`src/rtl/dbus_pkg.sv`:
```
// rtl/dbus_pkg.sv - shared state and master-index constants for the data-bus arbiter
package dbus_pkg;

  typedef enum logic [1:0] {
    IDLE   = 2'd0,
    ACCESS = 2'd1,
    RESP   = 2'd2
  } dbus_state_e;

  localparam logic M_CPU  = 1'b0;
  localparam logic M_DBG  = 1'b1;
  localparam int   LOCK_W = 4;

endpackage

```
`src/rtl/rr_pick2.sv`:
```
// rtl/rr_pick2.sv - two-way round-robin pick with a sticky override for the debug master
module rr_pick2
  import dbus_pkg::*;
(
  input  logic [1:0] req,
  input  logic       last,
  input  logic       lock_ok,
  output logic       gnt,
  output logic       valid
);

  always_comb begin
    valid = |req;
    gnt   = M_CPU;
    case (req)
      2'b01:   gnt = M_CPU;
      2'b10:   gnt = M_DBG;
      // On a tie the master that did not go last wins, unless m1 holds a live lock.
      2'b11:   gnt = (last == M_DBG && lock_ok) ? M_DBG : ~last;
      default: gnt = M_CPU;
    endcase
  end

endmodule

```
`src/rtl/dbus_arbiter.sv`:
```
// rtl/dbus_arbiter.sv - two-master arbiter running one 2-cycle access at a time on the shared data bus
module dbus_arbiter
  import dbus_pkg::*;
#(
  parameter int ADDR_W   = 32,
  parameter int DATA_W   = 32,
  parameter int LOCK_MAX = 15
) (
  input  logic              clk,
  input  logic              rst,
  input  logic              m0_req_i,
  input  logic              m0_we_i,
  input  logic [ADDR_W-1:0] m0_addr_i,
  input  logic [3:0]        m0_sel_i,
  input  logic [DATA_W-1:0] m0_wdata_i,
  output logic [DATA_W-1:0] m0_rdata_o,
  output logic              m0_ack_o,
  output logic              m0_stall_o,
  input  logic              m1_req_i,
  input  logic              m1_we_i,
  input  logic [ADDR_W-1:0] m1_addr_i,
  input  logic [3:0]        m1_sel_i,
  input  logic [DATA_W-1:0] m1_wdata_i,
  input  logic              m1_lock_i,
  output logic [DATA_W-1:0] m1_rdata_o,
  output logic              m1_ack_o,
  output logic              s_ce_o,
  output logic              s_we_o,
  output logic [ADDR_W-1:0] s_addr_o,
  output logic [3:0]        s_sel_o,
  output logic [DATA_W-1:0] s_wdata_o,
  input  logic [DATA_W-1:0] s_rdata_i
);

  localparam logic [LOCK_W-1:0] LOCK_MAX_C = LOCK_W'(LOCK_MAX);

  dbus_state_e       state, state_nxt;
  logic              gnt;
  logic              last;
  logic [LOCK_W-1:0] lock_cnt;
  logic [DATA_W-1:0] rbuf;
  logic              pick_gnt, pick_valid, lock_ok, arb_en, grant;

  assign lock_ok = m1_lock_i && (lock_cnt < LOCK_MAX_C);
  assign arb_en  = (state != ACCESS);
  assign grant   = arb_en && pick_valid;

  rr_pick2 u_pick (
    .req    ({m1_req_i, m0_req_i}),
    .last   (last),
    .lock_ok(lock_ok),
    .gnt    (pick_gnt),
    .valid  (pick_valid)
  );

  always_comb begin
    state_nxt = state;
    case (state)
      IDLE, RESP: state_nxt = pick_valid ? ACCESS : IDLE;
      ACCESS:     state_nxt = RESP;
      default:    state_nxt = IDLE;
    endcase
  end

  always_ff @(posedge clk or negedge rst) begin
    if (!rst) begin
      state    <= IDLE;
      gnt      <= M_CPU;
      last     <= M_DBG;
      lock_cnt <= '0;
      rbuf     <= '0;
    end else begin
      state <= state_nxt;
      if (grant) begin
        gnt  <= pick_gnt;
        last <= pick_gnt;
        // Only a back-to-back m1 grant under lock extends the run; anything else restarts it.
        if (pick_gnt == M_DBG && last == M_DBG && m1_lock_i)
          lock_cnt <= (lock_cnt == LOCK_MAX_C) ? lock_cnt : lock_cnt + 1'b1;
        else
          lock_cnt <= '0;
      end
      if (state == ACCESS)
        rbuf <= s_rdata_i;
    end
  end

  always_comb begin
    s_ce_o    = 1'b0;
    s_we_o    = 1'b0;
    s_addr_o  = '0;
    s_sel_o   = '0;
    s_wdata_o = '0;
    if (state == ACCESS) begin
      s_ce_o = 1'b1;
      if (gnt == M_DBG) begin
        s_we_o    = m1_we_i;
        s_addr_o  = m1_addr_i;
        s_sel_o   = m1_sel_i;
        s_wdata_o = m1_wdata_i;
      end else begin
        s_we_o    = m0_we_i;
        s_addr_o  = m0_addr_i;
        s_sel_o   = m0_sel_i;
        s_wdata_o = m0_wdata_i;
      end
    end
  end

  assign m0_ack_o   = (state == RESP) && (gnt == M_CPU);
  assign m1_ack_o   = (state == RESP) && (gnt == M_DBG);
  assign m0_rdata_o = m0_ack_o ? rbuf : '0;
  assign m1_rdata_o = m1_ack_o ? rbuf : '0;
  // Gated by reset so every output reads 0 while reset is held.
  assign m0_stall_o = rst & m0_req_i & ~m0_ack_o;

endmodule

```
`config.mk`:
```
export PLATFORM = ihp-sg13g2
export DESIGN_NAME = dbus_arbiter
export DESIGN_NICKNAME = d
export VERILOG_FILES = /design/src/rtl/dbus_pkg.sv /design/src/rtl/rr_pick2.sv /design/src/rtl/dbus_arbiter.sv
export SDC_FILE = /design/constraint.sdc
export NUM_CORES = 1
export LEC_CHECK = 0
export BUFFER_PORTS_ARGS = -buffer_cell sg13g2_buf_2
export CORE_MARGIN = 20
export CORE_UTILIZATION = 44
export DETAILED_ROUTE_END_ITERATION = 12
export GPL_TIMING_DRIVEN = 0
export PLACE_DENSITY = 0.94
export SKIP_CTS_REPAIR_TIMING = 1
export SLEW_MARGIN = 20
export SYNTH_ARGS = -nofsm -noshare
export SYNTH_HDL_FRONTEND = slang
export SYNTH_SLANG_ARGS = --single-unit
```
`constraint.sdc`:
```
create_clock -name clk -period 1.55 [get_ports clk]
set_clock_uncertainty 0.1 [all_clocks]
set_input_delay 0.3875 -clock clk [delete_from_list [all_inputs] [get_ports clk]]
set_output_delay 0.3875 -clock clk [all_outputs]
set_load 0.005 [all_outputs]
```
== Word level (Yosys, flattened, before mapping) ==
Cells that the tools add are included.

* Equality and inequality tests: 7
* Bitwise logic cells: 5
* Order comparisons: 1
* Multiplexer cells: 17
* Add/sub/neg operators: 1
* Reduce and logical (&&, ||, !) cells: 11

{| class="wikitable"
|+ Operators by type and width
! cell !! count
|-
| two-way mux 32 bit || 6
|-
| two-way mux 4 bit || 4
|-
| logical AND 1 bit || 7
|-
| equality test 2 bit (second input constant) || 3
|-
| two-way mux 1 bit || 5
|-
| adder 4 x 1 -> 4 bit (second input constant) || 1
|-
| equality test 4 bit (second input constant) || 1
|-
| < comparator 4 bit (second input constant) || 1
|-
| one-hot mux 2 bit (2 select lines) || 1
|-
| OR reduction 2 bit || 2
|-
| NOT 1 bit || 3
|-
| AND 1 bit || 2
|-
| equality test 2 x 1 -> 1 bit (second input constant) || 1
|-
| zero test 2 bit || 1
|-
| inequality test 2 x 1 -> 1 bit (second input constant) || 1
|-
| inequality test 2 bit (second input constant) || 1
|-
| one-hot mux 1 bit (2 select lines) || 1
|-
| AND reduction 2 bit || 1
|}

* Word-level logic and storage cells: 47
* Input bits: 175
* Register bits: 40
* Output and inout port bits: 137

== Depth between registers and ports, before layout ==
Gate-level depths: netlist of run 1.

* Depth in word-level cells: 9
* Gate-level depth with buffers: 6
* Mapped depth without buffers: 5

== Modules after synthesis ==
A second synthesis of run 1 with hierarchy kept.

* Cell total of the unflattened synthesis: 417
* Area total of the unflattened synthesis: 5858.6 um2

{| class="wikitable"
|+ By module, submodules not included
! module !! instances !! seq. area each (um2) !! area each (um2) !! cells an instance
|-
| dbus_arbiter || 1 || 1959.6 || 5827.7 || 414
|-
| rr_pick2 || 1 || 0.0 || 30.8 || 3
|}

== Worst setup path after synthesis of run 1 ==
No wires, ideal clock.

* Kind: reg-to-output
* From: register state[1]
* To: output m0_rdata_o[23]
* Data required time: 1.062 ns
* Path buffers: 2
* Slack: 0.396 ns
* Data arrival time: 0.667 ns
* Cell stages (with the launch flop): 6
* Cells stage by stage: dfrbpq_1 > nor2b_1 > nor2b_1 > buf_2 > buf_4 > and2_1

* Word-level cells in the longest chain between the ends: 3

{| class="wikitable"
|+ Ends and longest elaborated chain
! element !! RTL line !! RTL
|-
| start: declaration || dbus_arbiter.sv:37 || <nowiki>dbus_state_e state, state_nxt;</nowiki>
|-
| start signal: assignment || dbus_arbiter.sv:73 || <nowiki>state <= state_nxt;</nowiki>
|-
| equality test 2 bit || dbus_arbiter.sv:110 || <nowiki>assign m0_ack_o = (state == RESP) && (gnt == M_CPU);</nowiki>
|-
| logical AND 1 bit || dbus_arbiter.sv:110 ||
|-
| via m0_ack_o || dbus_arbiter.sv:17 || <nowiki>output logic m0_ack_o,</nowiki>
|-
| two-way mux 32 bit || dbus_arbiter.sv:112 || <nowiki>assign m0_rdata_o = m0_ack_o ? rbuf : '0;</nowiki>
|-
| end: declaration || dbus_arbiter.sv:16 || <nowiki>output logic [DATA_W-1:0] m0_rdata_o,</nowiki>
|}

The timed path passes the listed nets, and every way through them passes these cells.

== Final worst setup path of run 1 ==
* From: register state[1]
* To: output m0_rdata_o[20]

* Word-level cells in the longest chain between the ends: 3

{| class="wikitable"
|+ Ends and longest elaborated chain
! element !! RTL line
|-
| equality test 2 bit || dbus_arbiter.sv:110
|-
| logical AND 1 bit || dbus_arbiter.sv:110
|-
| two-way mux 32 bit || dbus_arbiter.sv:112
|}

Every way passes these cells.

==> flow_summary.ini, run 1 <==
[power_and_ir_drop]
switchingPower_w = 0.00130
power.share.clock_pct = 10.0
internal_power_w = 0.00327
swShare_pct = 28.4
seq_power_share_pct = 40.9
power_density_nw_per_um2 = 446
comb_power_share_pct = 49.1
ir_worst_vdd_uv = 6020
p_leak_nw = 260

[logic_synthesis]
syn_nets = 594
synth_cell_types = 21
avgSynthCellArea_um2 = 13.3
yosysTopAreaCell = dfrbpq_1
netlist_top_cells_area = dfrbpq_1, a21oi_1, nand2b_1
syn-instance-count = 419
synth_seq_area_share_pct = 35.2
synth_seq_cells = 40
yosysTopAreaCellShare_pct = 35.2
netlist_area_um2 = 5570
synth_warnings = 1

[placement]
place_ws_ns = -0.151
postPlaceCellArea_um2 = 8650
port_buffers = 311
hpwl_um = 19700
gp_congestion = 0.645

[cells_and_area]
n_fill_cell = 415
diodes = 0
final_util_pct = 83.3
final_common_cell = buf_2
drive_gt1_share_pct = 54.6
nets = 961
multi_input_area_um2 = 3430
layout_common_cells = buf_2, nand2b_1, nand2_1
fin_area_um2 = 10300
area_delta_synth_final_pct = 84.0
seq_area_um2 = 1960

[timing]
drv_fanout = 0
period_needed_ns = 1.56
hold_viol_final = 0
worst_slew_pin_slew_ns = 0.284
slew_headroom_pct = 88.7
setup_viol = 7
post-route-period-util_pct = 101
fin_ws_ns = -0.0135
drv_slew = 0
clock.fmax_ghz = 0.640
rsz0062_at_grt = true

[drt]
vias = 4731
drt_iter0_markers = 444
wl_per_cell_um = 34.5
via_per_inst = 6.03
first_pass_iters = 5
drc = 0
wirelength_um = 27000
drtAntennaViolNets = 0

[critical_path]
critPathMaxStageDelay_ns = 0.19
cp_max_fo = 8
worstReg2RegStart = state[1]
arrival_ns = 1.08
worst_r2r_endpoint = rbuf[6]
regToRegSetupSlack_ns = 0.14
cp_slowest_cell = dfrbpq_1
cp_cell_sequence = nor2b_2, nor2b_2, buf_8, buf_8, buf_16, and2_1, buf_2
path_class = flip-flop to output port
worst_ep_required_time_ns = 1.06
endpoint_kind = output port
rr_worst_depth = 8
start_kind = flip-flop

[cts]
numCtsBuffers = 9
clock_latency_ns = 0.22
clock-sinks = 40
cts-root-buf = buf_4
cts_tree = done
clk_pin_slew_ns = 0.04
clk_path_buf_depth = 2
htreeDepth = 3

[die]
dieHeight_um = 153
fp-row-count = 29
start_util_pct = 45.3
dieArea_um2 = 23300
die-width_um = 153
io_pins = 312
core_area_um2 = 12300
nWellTaps = 0

[global_route]
antenna_found_initial = 0
grtUsagemetal3_pct = 18.8
grt_pass1_wl_um = 31400
grt-ovfl-total = 0
grt_start_max_net_pins = 11
grt_usage_pct = 12.2
top_usage_layer = Metal2
grt_pass1_vias = 4013
grt_util_metal2_pct = 31.5
grtUsagemetal4_pct = 0.157

[job]
maxCapViolCount = 0

[outcome]
outcome = finished with violations
violations = setup timing

[hold_path]
min_path_type = flip-flop to flip-flop
hold_start = state[0]
hold_path_depth = 1
holdPathEnd = state[0]
## cells by family after synthesis
logic type / Yosys count / synth area share (%)
AO/OA/AOI/OAI: 82 / 13.4
AND/OR/NAND/NOR: 223 / 34.1
multiplexers: 32 / 10.4
buffers and inverters: 42 / 6.90
flip-flops: 40 / 35.2
## worst max path at each step
stage	start	to	slack, ns	cells past startpoint
after floorplan	state[1]	m0_rdata_o[23]	0.40	5
after global placement	rst	m0_stall_o	-0.07	4
after detailed placement	rst	m0_stall_o	-0.15	6
after CTS	gnt	s_addr_o[26]	-0.30	8
after global routing	state[1]	m0_rdata_o[20]	-0.08	7
final	state[1]	m0_rdata_o[20]	-0.01	7
## critical path: cells and delay by family (launching register included)
family,cells,cell delay [ns]
simple gates,3,0.33
flops,1,0.19
buf+inv,4,0.34
## flip-flops by register name, indices dropped and copies added (netlist names)
signal    count
rbuf         32
last          1
lock_cnt      4
gnt           1
state         2
## area by class of cell
class | instances | share of cell area [%]
repair buffers | 357 | 38.0
multi-input cells | 337 | 33.5
flip-flops and latches | 40 | 19.1
plain buffers | 34 | 7.66
clock buffers | 9 | 1.27
inverters | 7 | 0.495
## through the flow
stage	total power [W]	instances	TNS [ns]	hold slack, ns
floorplan	0.00262	419	0	0.146
global placement	0.00319	730	-0.0701	0.164
detailed placement	0.00335	766	-0.537	0.165
CTS	0.00378	775	-20.37	0.177
global route	0.00474	784	-3.59	0.181
finish	0.00457	784	-0.0502	0.172
## power groups by stage
stage                     Clock, W  Sequential (W)  Combinational, W
final                     0.000457         0.00187           0.00224
after global routing      0.000498         0.00188           0.00236
after CTS                 0.000434         0.00184           0.00150
after detailed placement         0         0.00185           0.00150
after global placement           0         0.00184           0.00135
after floorplan                  0         0.00180          0.000818
## per-layer routing
metal | vias up | routed length [um]
Metal1 | 2122 | -
Metal2 | 2219 | 13600
Metal3 | 384 | 11000
Metal4 | 6 | 2410
Metal5 | - | 25
## Yosys cell counts, drive strengths merged
cell type,count
nand3b,1
inv,7
nand3,2
buf,35
o21ai,5
a22oi,3
nor2,3
nor2b,4
dfrbpq,40
nand2,72
a21oi,74
mux2,32
nor3,1
and2,66
nand2b,72
nand4,2
Note: power is estimated with default switching activity, not from simulation.
==> run 2: changes to the inputs <==
- ABC_AREA: not set -> 1
- SYNTH_HIERARCHICAL: not set -> 1
- TNS_END_PERCENT: not set -> 100
==> run 2 against run 1 <==
The run still ends with setup timing unresolved. Power fell by 10%. Sequential cell count did not move. Highest routed layer unchanged. Critical endpoint is now s_sel_o[2]. Count of clock-buffer cells in the layout did not move. Register-to-register slack improved by 0.06 ns. Worst setup slack got worse by 0.080 ns. Via count rose by 8.4%. Clock power fell by 4%. Sequential share of layout area rose by 0.46 points. Area after synthesis fell by 0.98%.
==> flow_summary.ini, run 2 <==
[cts]
numCtsBuffers = 9
cts_tree = done
clock-sinks = 40
clock_latency_ns = 0.23
clk_path_buf_depth = 2
htreeDepth = 3
clk_pin_slew_ns = 0.04
cts-root-buf = buf_4

[logic_synthesis]
netlist_top_cells_area = dfrbpq_1, o21ai_1, a21oi_1
synth_cell_types = 20
yosysTopAreaCell = dfrbpq_1
syn_nets = 671
yosysTopAreaCellShare_pct = 35.5
synth_seq_cells = 40
synthTopCellsByCount = inv_1, o21ai_1, nor2_1
netlist_area_um2 = 5520
synth_warnings = 4
avgSynthCellArea_um2 = 11.1
syn-instance-count = 496
synth_seq_area_share_pct = 35.5
synthFlopType = dfrbpq_1
yosysMostFrequentCell = inv_1

[timing]
worst_slew_pin_slew_ns = 0.220
finalSetupTns_ns = -0.401
fin_ws_ns = -0.0934
hold_viol_final = 0
clock.fmax_ghz = 0.608
setup_viol = 18
drv_slew = 0
rsz0062_at_grt = true
slew_headroom_pct = 91.2
drv_fanout = 0
post-route-period-util_pct = 106
period_needed_ns = 1.64
fin_hold_ws_ns = 0.222

[power_and_ir_drop]
comb_power_share_pct = 46.7
p_leak_nw = 231
internal_power_w = 0.00288
power.share.clock_pct = 10.7
swShare_pct = 29.7
switchingPower_w = 0.00122
power_w = 0.00410
seq_power_share_pct = 42.6
power_density_nw_per_um2 = 409
ir_worst_vdd_uv = 18600

[critical_path]
cp.depth = 9
worst_ep_required_time_ns = 1.06
arrival_ns = 1.16
path_class = flip-flop to output port
worst-path-buf-inv = 6
endpoint_kind = output port
cp_max_fo = 8
cp_slowest_cell = dfrbpq_2
critPathMaxStageDelay_ns = 0.20
worst_r2r_endpoint = lock_cnt[2]
cp_cell_sequence = inv_4, nor2_2, buf_8, buf_16, buf_8, buf_16, o21ai_1, a21oi_1, buf_2
crit_family = buffers and inverters
start_kind = flip-flop
worstReg2RegStart = lock_cnt[0]
regToRegSetupSlack_ns = 0.20
rr_worst_depth = 10

[drt]
wirelength_um = 28100
drtAntennaViolNets = 0
wl_per_cell_um = 32.4
drt_iter0_markers = 502
drc = 0
first_pass_iters = 5
vias = 5128
via_per_inst = 5.91

[die]
die-width_um = 152
dieArea_um2 = 23100
io_pins = 312
start_util_pct = 46.8
dieHeight_um = 152
fp-row-count = 28
core_area_um2 = 11800
nWellTaps = 0

[outcome]
violations = setup timing
outcome = finished with violations

[cells_and_area]
area_delta_synth_final_pct = 81.5
final_common_cell = buf_2
drive_gt1_share_pct = 47.8
largest_reg_flops = 32
layout_common_cells = buf_2, inv_1, o21ai_1
n_fill_cell = 404
multi_input_area_um2 = 2650
nets = 1044
diodes = 0
largest-register = rbuf
seq_area_um2 = 1960
top_regs = rbuf x32, lock_cnt x4, state x2

[job]
maxCapViolCount = 0

[hold_path]
min_path_type = flip-flop to flip-flop
hold_path_depth = 1
hold_start = last
holdPathEnd = last

[placement]
gp_congestion = 0.771
hpwl_um = 21500
port_buffers = 311

[global_route]
antenna_found_initial = 0
grt_pass1_wl_um = 34100
grt_pass1_vias = 4244
grt-ovfl-total = 0
grt_usage_pct = 13.4
grt_start_max_net_pins = 11
==> run 2: changes by cell type after synthesis, moves of 3 or more <==
cell	previous run	this run
nand2b_1	72	0
and2_1	66	0
inv_1	6	111
mux2_1	32	0
o21ai_1	5	101
nand2_1	72	44
a21oi_1	74	70
nor2_1	2	73
inv_2	0	4
nand3_1	2	5
==> run 2: logic make-up (layout without fill, tap and decap cells) <==
kind of cell	Yosys count	after routing	share of synthesized area, %
and+or+nand+nor	132	132	18.0
AOI/OAI and AO/OA	173	173	28.5
DFF	40	40	35.5
buffers and inverters	151	522	17.9
==> run 2: power groups by stage <==
stage / combinational [W] / sequential (W) / clock (W)
6_report: 0.00191 / 0.00175 / 0.000440
5_1_grt: 0.00202 / 0.00175 / 0.000483
4_1_cts: 0.00132 / 0.00174 / 0.000442
3_5_place_dp: 0.00130 / 0.00175 / 0
3_3_place_gp: 0.00118 / 0.00175 / 0
2_1_floorplan: 0.000621 / 0.00174 / 0
==> run 2: stage by stage <==
stage / util (%) / instances / area (um^2) / setup slack, ns
floorplan: - / 496 / 5520 / 0.289
global placement: 70.8 / 807 / 8340 / -0.0567
detailed placement: 73.3 / 849 / 8640 / -0.304
CTS: 74.4 / 858 / 8770 / -0.559
global route: 84.9 / 867 / 10000 / -0.136
finish: 84.9 / 867 / 10000 / -0.0934
==> run 2: cell type report <==
cell class | instances | area share (%)
timing repair buffer | 362 | 39.3
multi-input combinational | 305 | 26.5
sequential | 40 | 19.6
buffer | 36 | 6.80
inverter | 115 | 6.49
clock buffer | 9 | 1.30
==> run 2: worst register-to-register path: cells and delay by family (launching register included) <==
| family | cells | stage delay (ns) |
|---|---|---|
| simple gates | 9 | 0.88 |
| flops | 1 | 0.21 |
| buf+inv | 1 | 0.03 |
==> run 2: worst max path at each step <==
stage / endpoint / slack (ns) / from
6_report: s_sel_o[2] / -0.09 / state[0]
3_5_place_dp: s_ce_o / -0.30 / state[0]
2_1_floorplan: lock_cnt[2] / 0.29 / m1_lock_i
3_3_place_gp: m0_stall_o / -0.06 / rst
4_1_cts: s_ce_o / -0.56 / state[0]
5_1_grt: s_sel_o[2] / -0.14 / state[0]
==> run 2: per-layer routing <==
layer   track usage (%)  routed length [um]
Metal5            0.288                 167
Metal2             31.0               12600
Metal4            0.708                2300
Metal3             22.6               13000
==> run 3: changes to the inputs <==
- CORE_ASPECT_RATIO: not set -> 1.5
- HOLD_SLACK_MARGIN: not set -> 0.12
==> run 3 against run 2 <==
The run still ends with setup timing unresolved. Sequential share of layout area up 0.93 points. Worst setup slack better by 0.036 ns. Register-to-register slack about the same. Hold slack worse by 0.011 ns. Largest cell class unchanged. Power down 5.6%. Critical endpoint is now s_wdata_o[20]. Fmax up 2.2%. Critical path depth unchanged. Global-route usage down 0.22 points. Non-clock buffer count down 4.
==> flow_summary.ini, run 3 (same netlist as run 2, synthesis figures left out) <==
[drt]
first_pass_iters = 5
drt_iter0_markers = 323
drc = 0
metal4_length_um = 2020
drtAntennaViolNets = 0
vias = 4822
wirelength_um = 25400
dr_wl_metal3_um = 11400
drt-metal2-wl_um = 11900
wl_per_cell_um = 29.4
via_per_inst = 5.59

[critical_path]
cp-endpoint = s_wdata_o[20]
startpoint = state[0]
regToRegSetupSlack_ns = 0.19
rr_worst_depth = 10
worst-path-buf-inv = 6
endpoint_kind = output port
cp.depth = 9
critPathMaxStageDelay_ns = 0.19
cp_slowest_cell = dfrbpq_2
start_kind = flip-flop
cp_max_fo = 8
cp_cell_sequence = inv_2, nor2_2, buf_8, buf_16, buf_2, buf_8, o21ai_1, a21oi_1, buf_2
path_class = flip-flop to output port
worst_ep_required_time_ns = 1.06
arrival_ns = 1.12
worst_r2r_endpoint = lock_cnt[0]
worstReg2RegStart = lock_cnt[0]
crit_family = buffers and inverters

[job]
maxCapViolCount = 0

[timing]
period_needed_ns = 1.61
fin_ws_ns = -0.0579
rsz0062_at_grt = true
drv_slew = 0
finalSetupTns_ns = -0.337
slew_headroom_pct = 90.8
worst_slew_pin_slew_ns = 0.230
drv_fanout = 0
clock.fmax_ghz = 0.622
fin_hold_ws_ns = 0.211
setup_viol = 18
hold_viol_final = 0
post-route-period-util_pct = 104

[die]
dieArea_um2 = 23300
die-width_um = 131
dieHeight_um = 177
start_util_pct = 45.7
core_area_um2 = 12100
io_pins = 312
fp-row-count = 35
nWellTaps = 0

[placement]
gp_congestion = 0.702
place_ws_ns = -0.262
hpwl_um = 21100
port_buffers = 311

[cells_and_area]
top_regs = rbuf x32, lock_cnt x4, state x2
nets = 1040
layout_common_cells = buf_2, inv_1, o21ai_1
diodes = 0
drive_gt1_share_pct = 46.3
largest-register = rbuf
final_common_cell = buf_2
largest_reg_flops = 32
area_delta_synth_final_pct = 73.2

[outcome]
violations = setup timing
outcome = finished with violations

[global_route]
grt_pass1_vias = 4171
antenna_found_initial = 0
grt-ovfl-total = 0
grt_start_max_net_pins = 9
grt_pass1_wl_um = 33000
grt_usage_pct = 13.2

[cts]
numCtsBuffers = 9
clock_latency_ns = 0.22
cts-root-buf = buf_4
clk_pin_slew_ns = 0.04
htreeDepth = 3
cts_tree = done
clock-sinks = 40
clk_path_buf_depth = 2

[power_and_ir_drop]
ir_worst_vdd_uv = 5680
power_density_nw_per_um2 = 404
p_leak_nw = 259
power_w = 0.00386

[hold_path]
min_path_type = flip-flop to flip-flop
[run 3: cell types whose count changed in the layout (fill, tap and decap cells not counted), sizes merged]
cell  before  now
buf      407  403
[run 3: layout make-up]
class                   count  area [um^2]
clock buffers               9          131
plain buffers              36          513
repair buffers            358         3710
fillers                   495         2510
multi-input cells         305         2600
inverters                 115          642
flip-flops and latches     40         1960
[run 3: where the power goes]
group,internal (W),switching (W)
combinational,0.000830,0.000865
clock,0.000213,0.000217
sequential,0.00170,0.0000432
total,0.00274,0.00113
[run 3: worst min path at each step]
| stage | endpoint | slack [ns] | start | cells after the start |
|---|---|---|---|---|
| finish | lock_cnt[1] | 0.21 | lock_cnt[1] | 2 |
| detailed placement | state[0] | 0.17 | state[0] | 1 |
| global route | rbuf[10] | 0.21 | s_rdata_i[10] | 3 |
| global placement | state[0] | 0.16 | state[0] | 1 |
| CTS | state[0] | 0.18 | state[0] | 1 |
| floorplan | state[0] | 0.14 | state[0] | 1 |
[run 3: worst min-delay path, cell delays in order, from the launching register on]
cell and delay [ns]:
dfrbpq_1 0.19, nand3_1 0.04, nand2_1 0.05
[run 3: per-layer routing]
layer	GRT usage [%]	share of wire [%]	vias to the layer above
Metal5	0	0.32	-
Metal4	0	8.0	8
Metal3	20.3	45	292
Metal2	34.5	47	2207
Metal1	-	-	2315
[run 3: metrics by stage]
| step | std cells | cell area [um^2] | util [%] |
|---|---|---|---|
| detailed placement | 850 | 8650 | 71.7 |
| floorplan | 496 | 5520 | - |
| global route | 863 | 9560 | 79.2 |
| finish | 863 | 9560 | 79.2 |
| CTS | 859 | 8780 | 72.8 |
| global placement | 807 | 8340 | 69.1 |
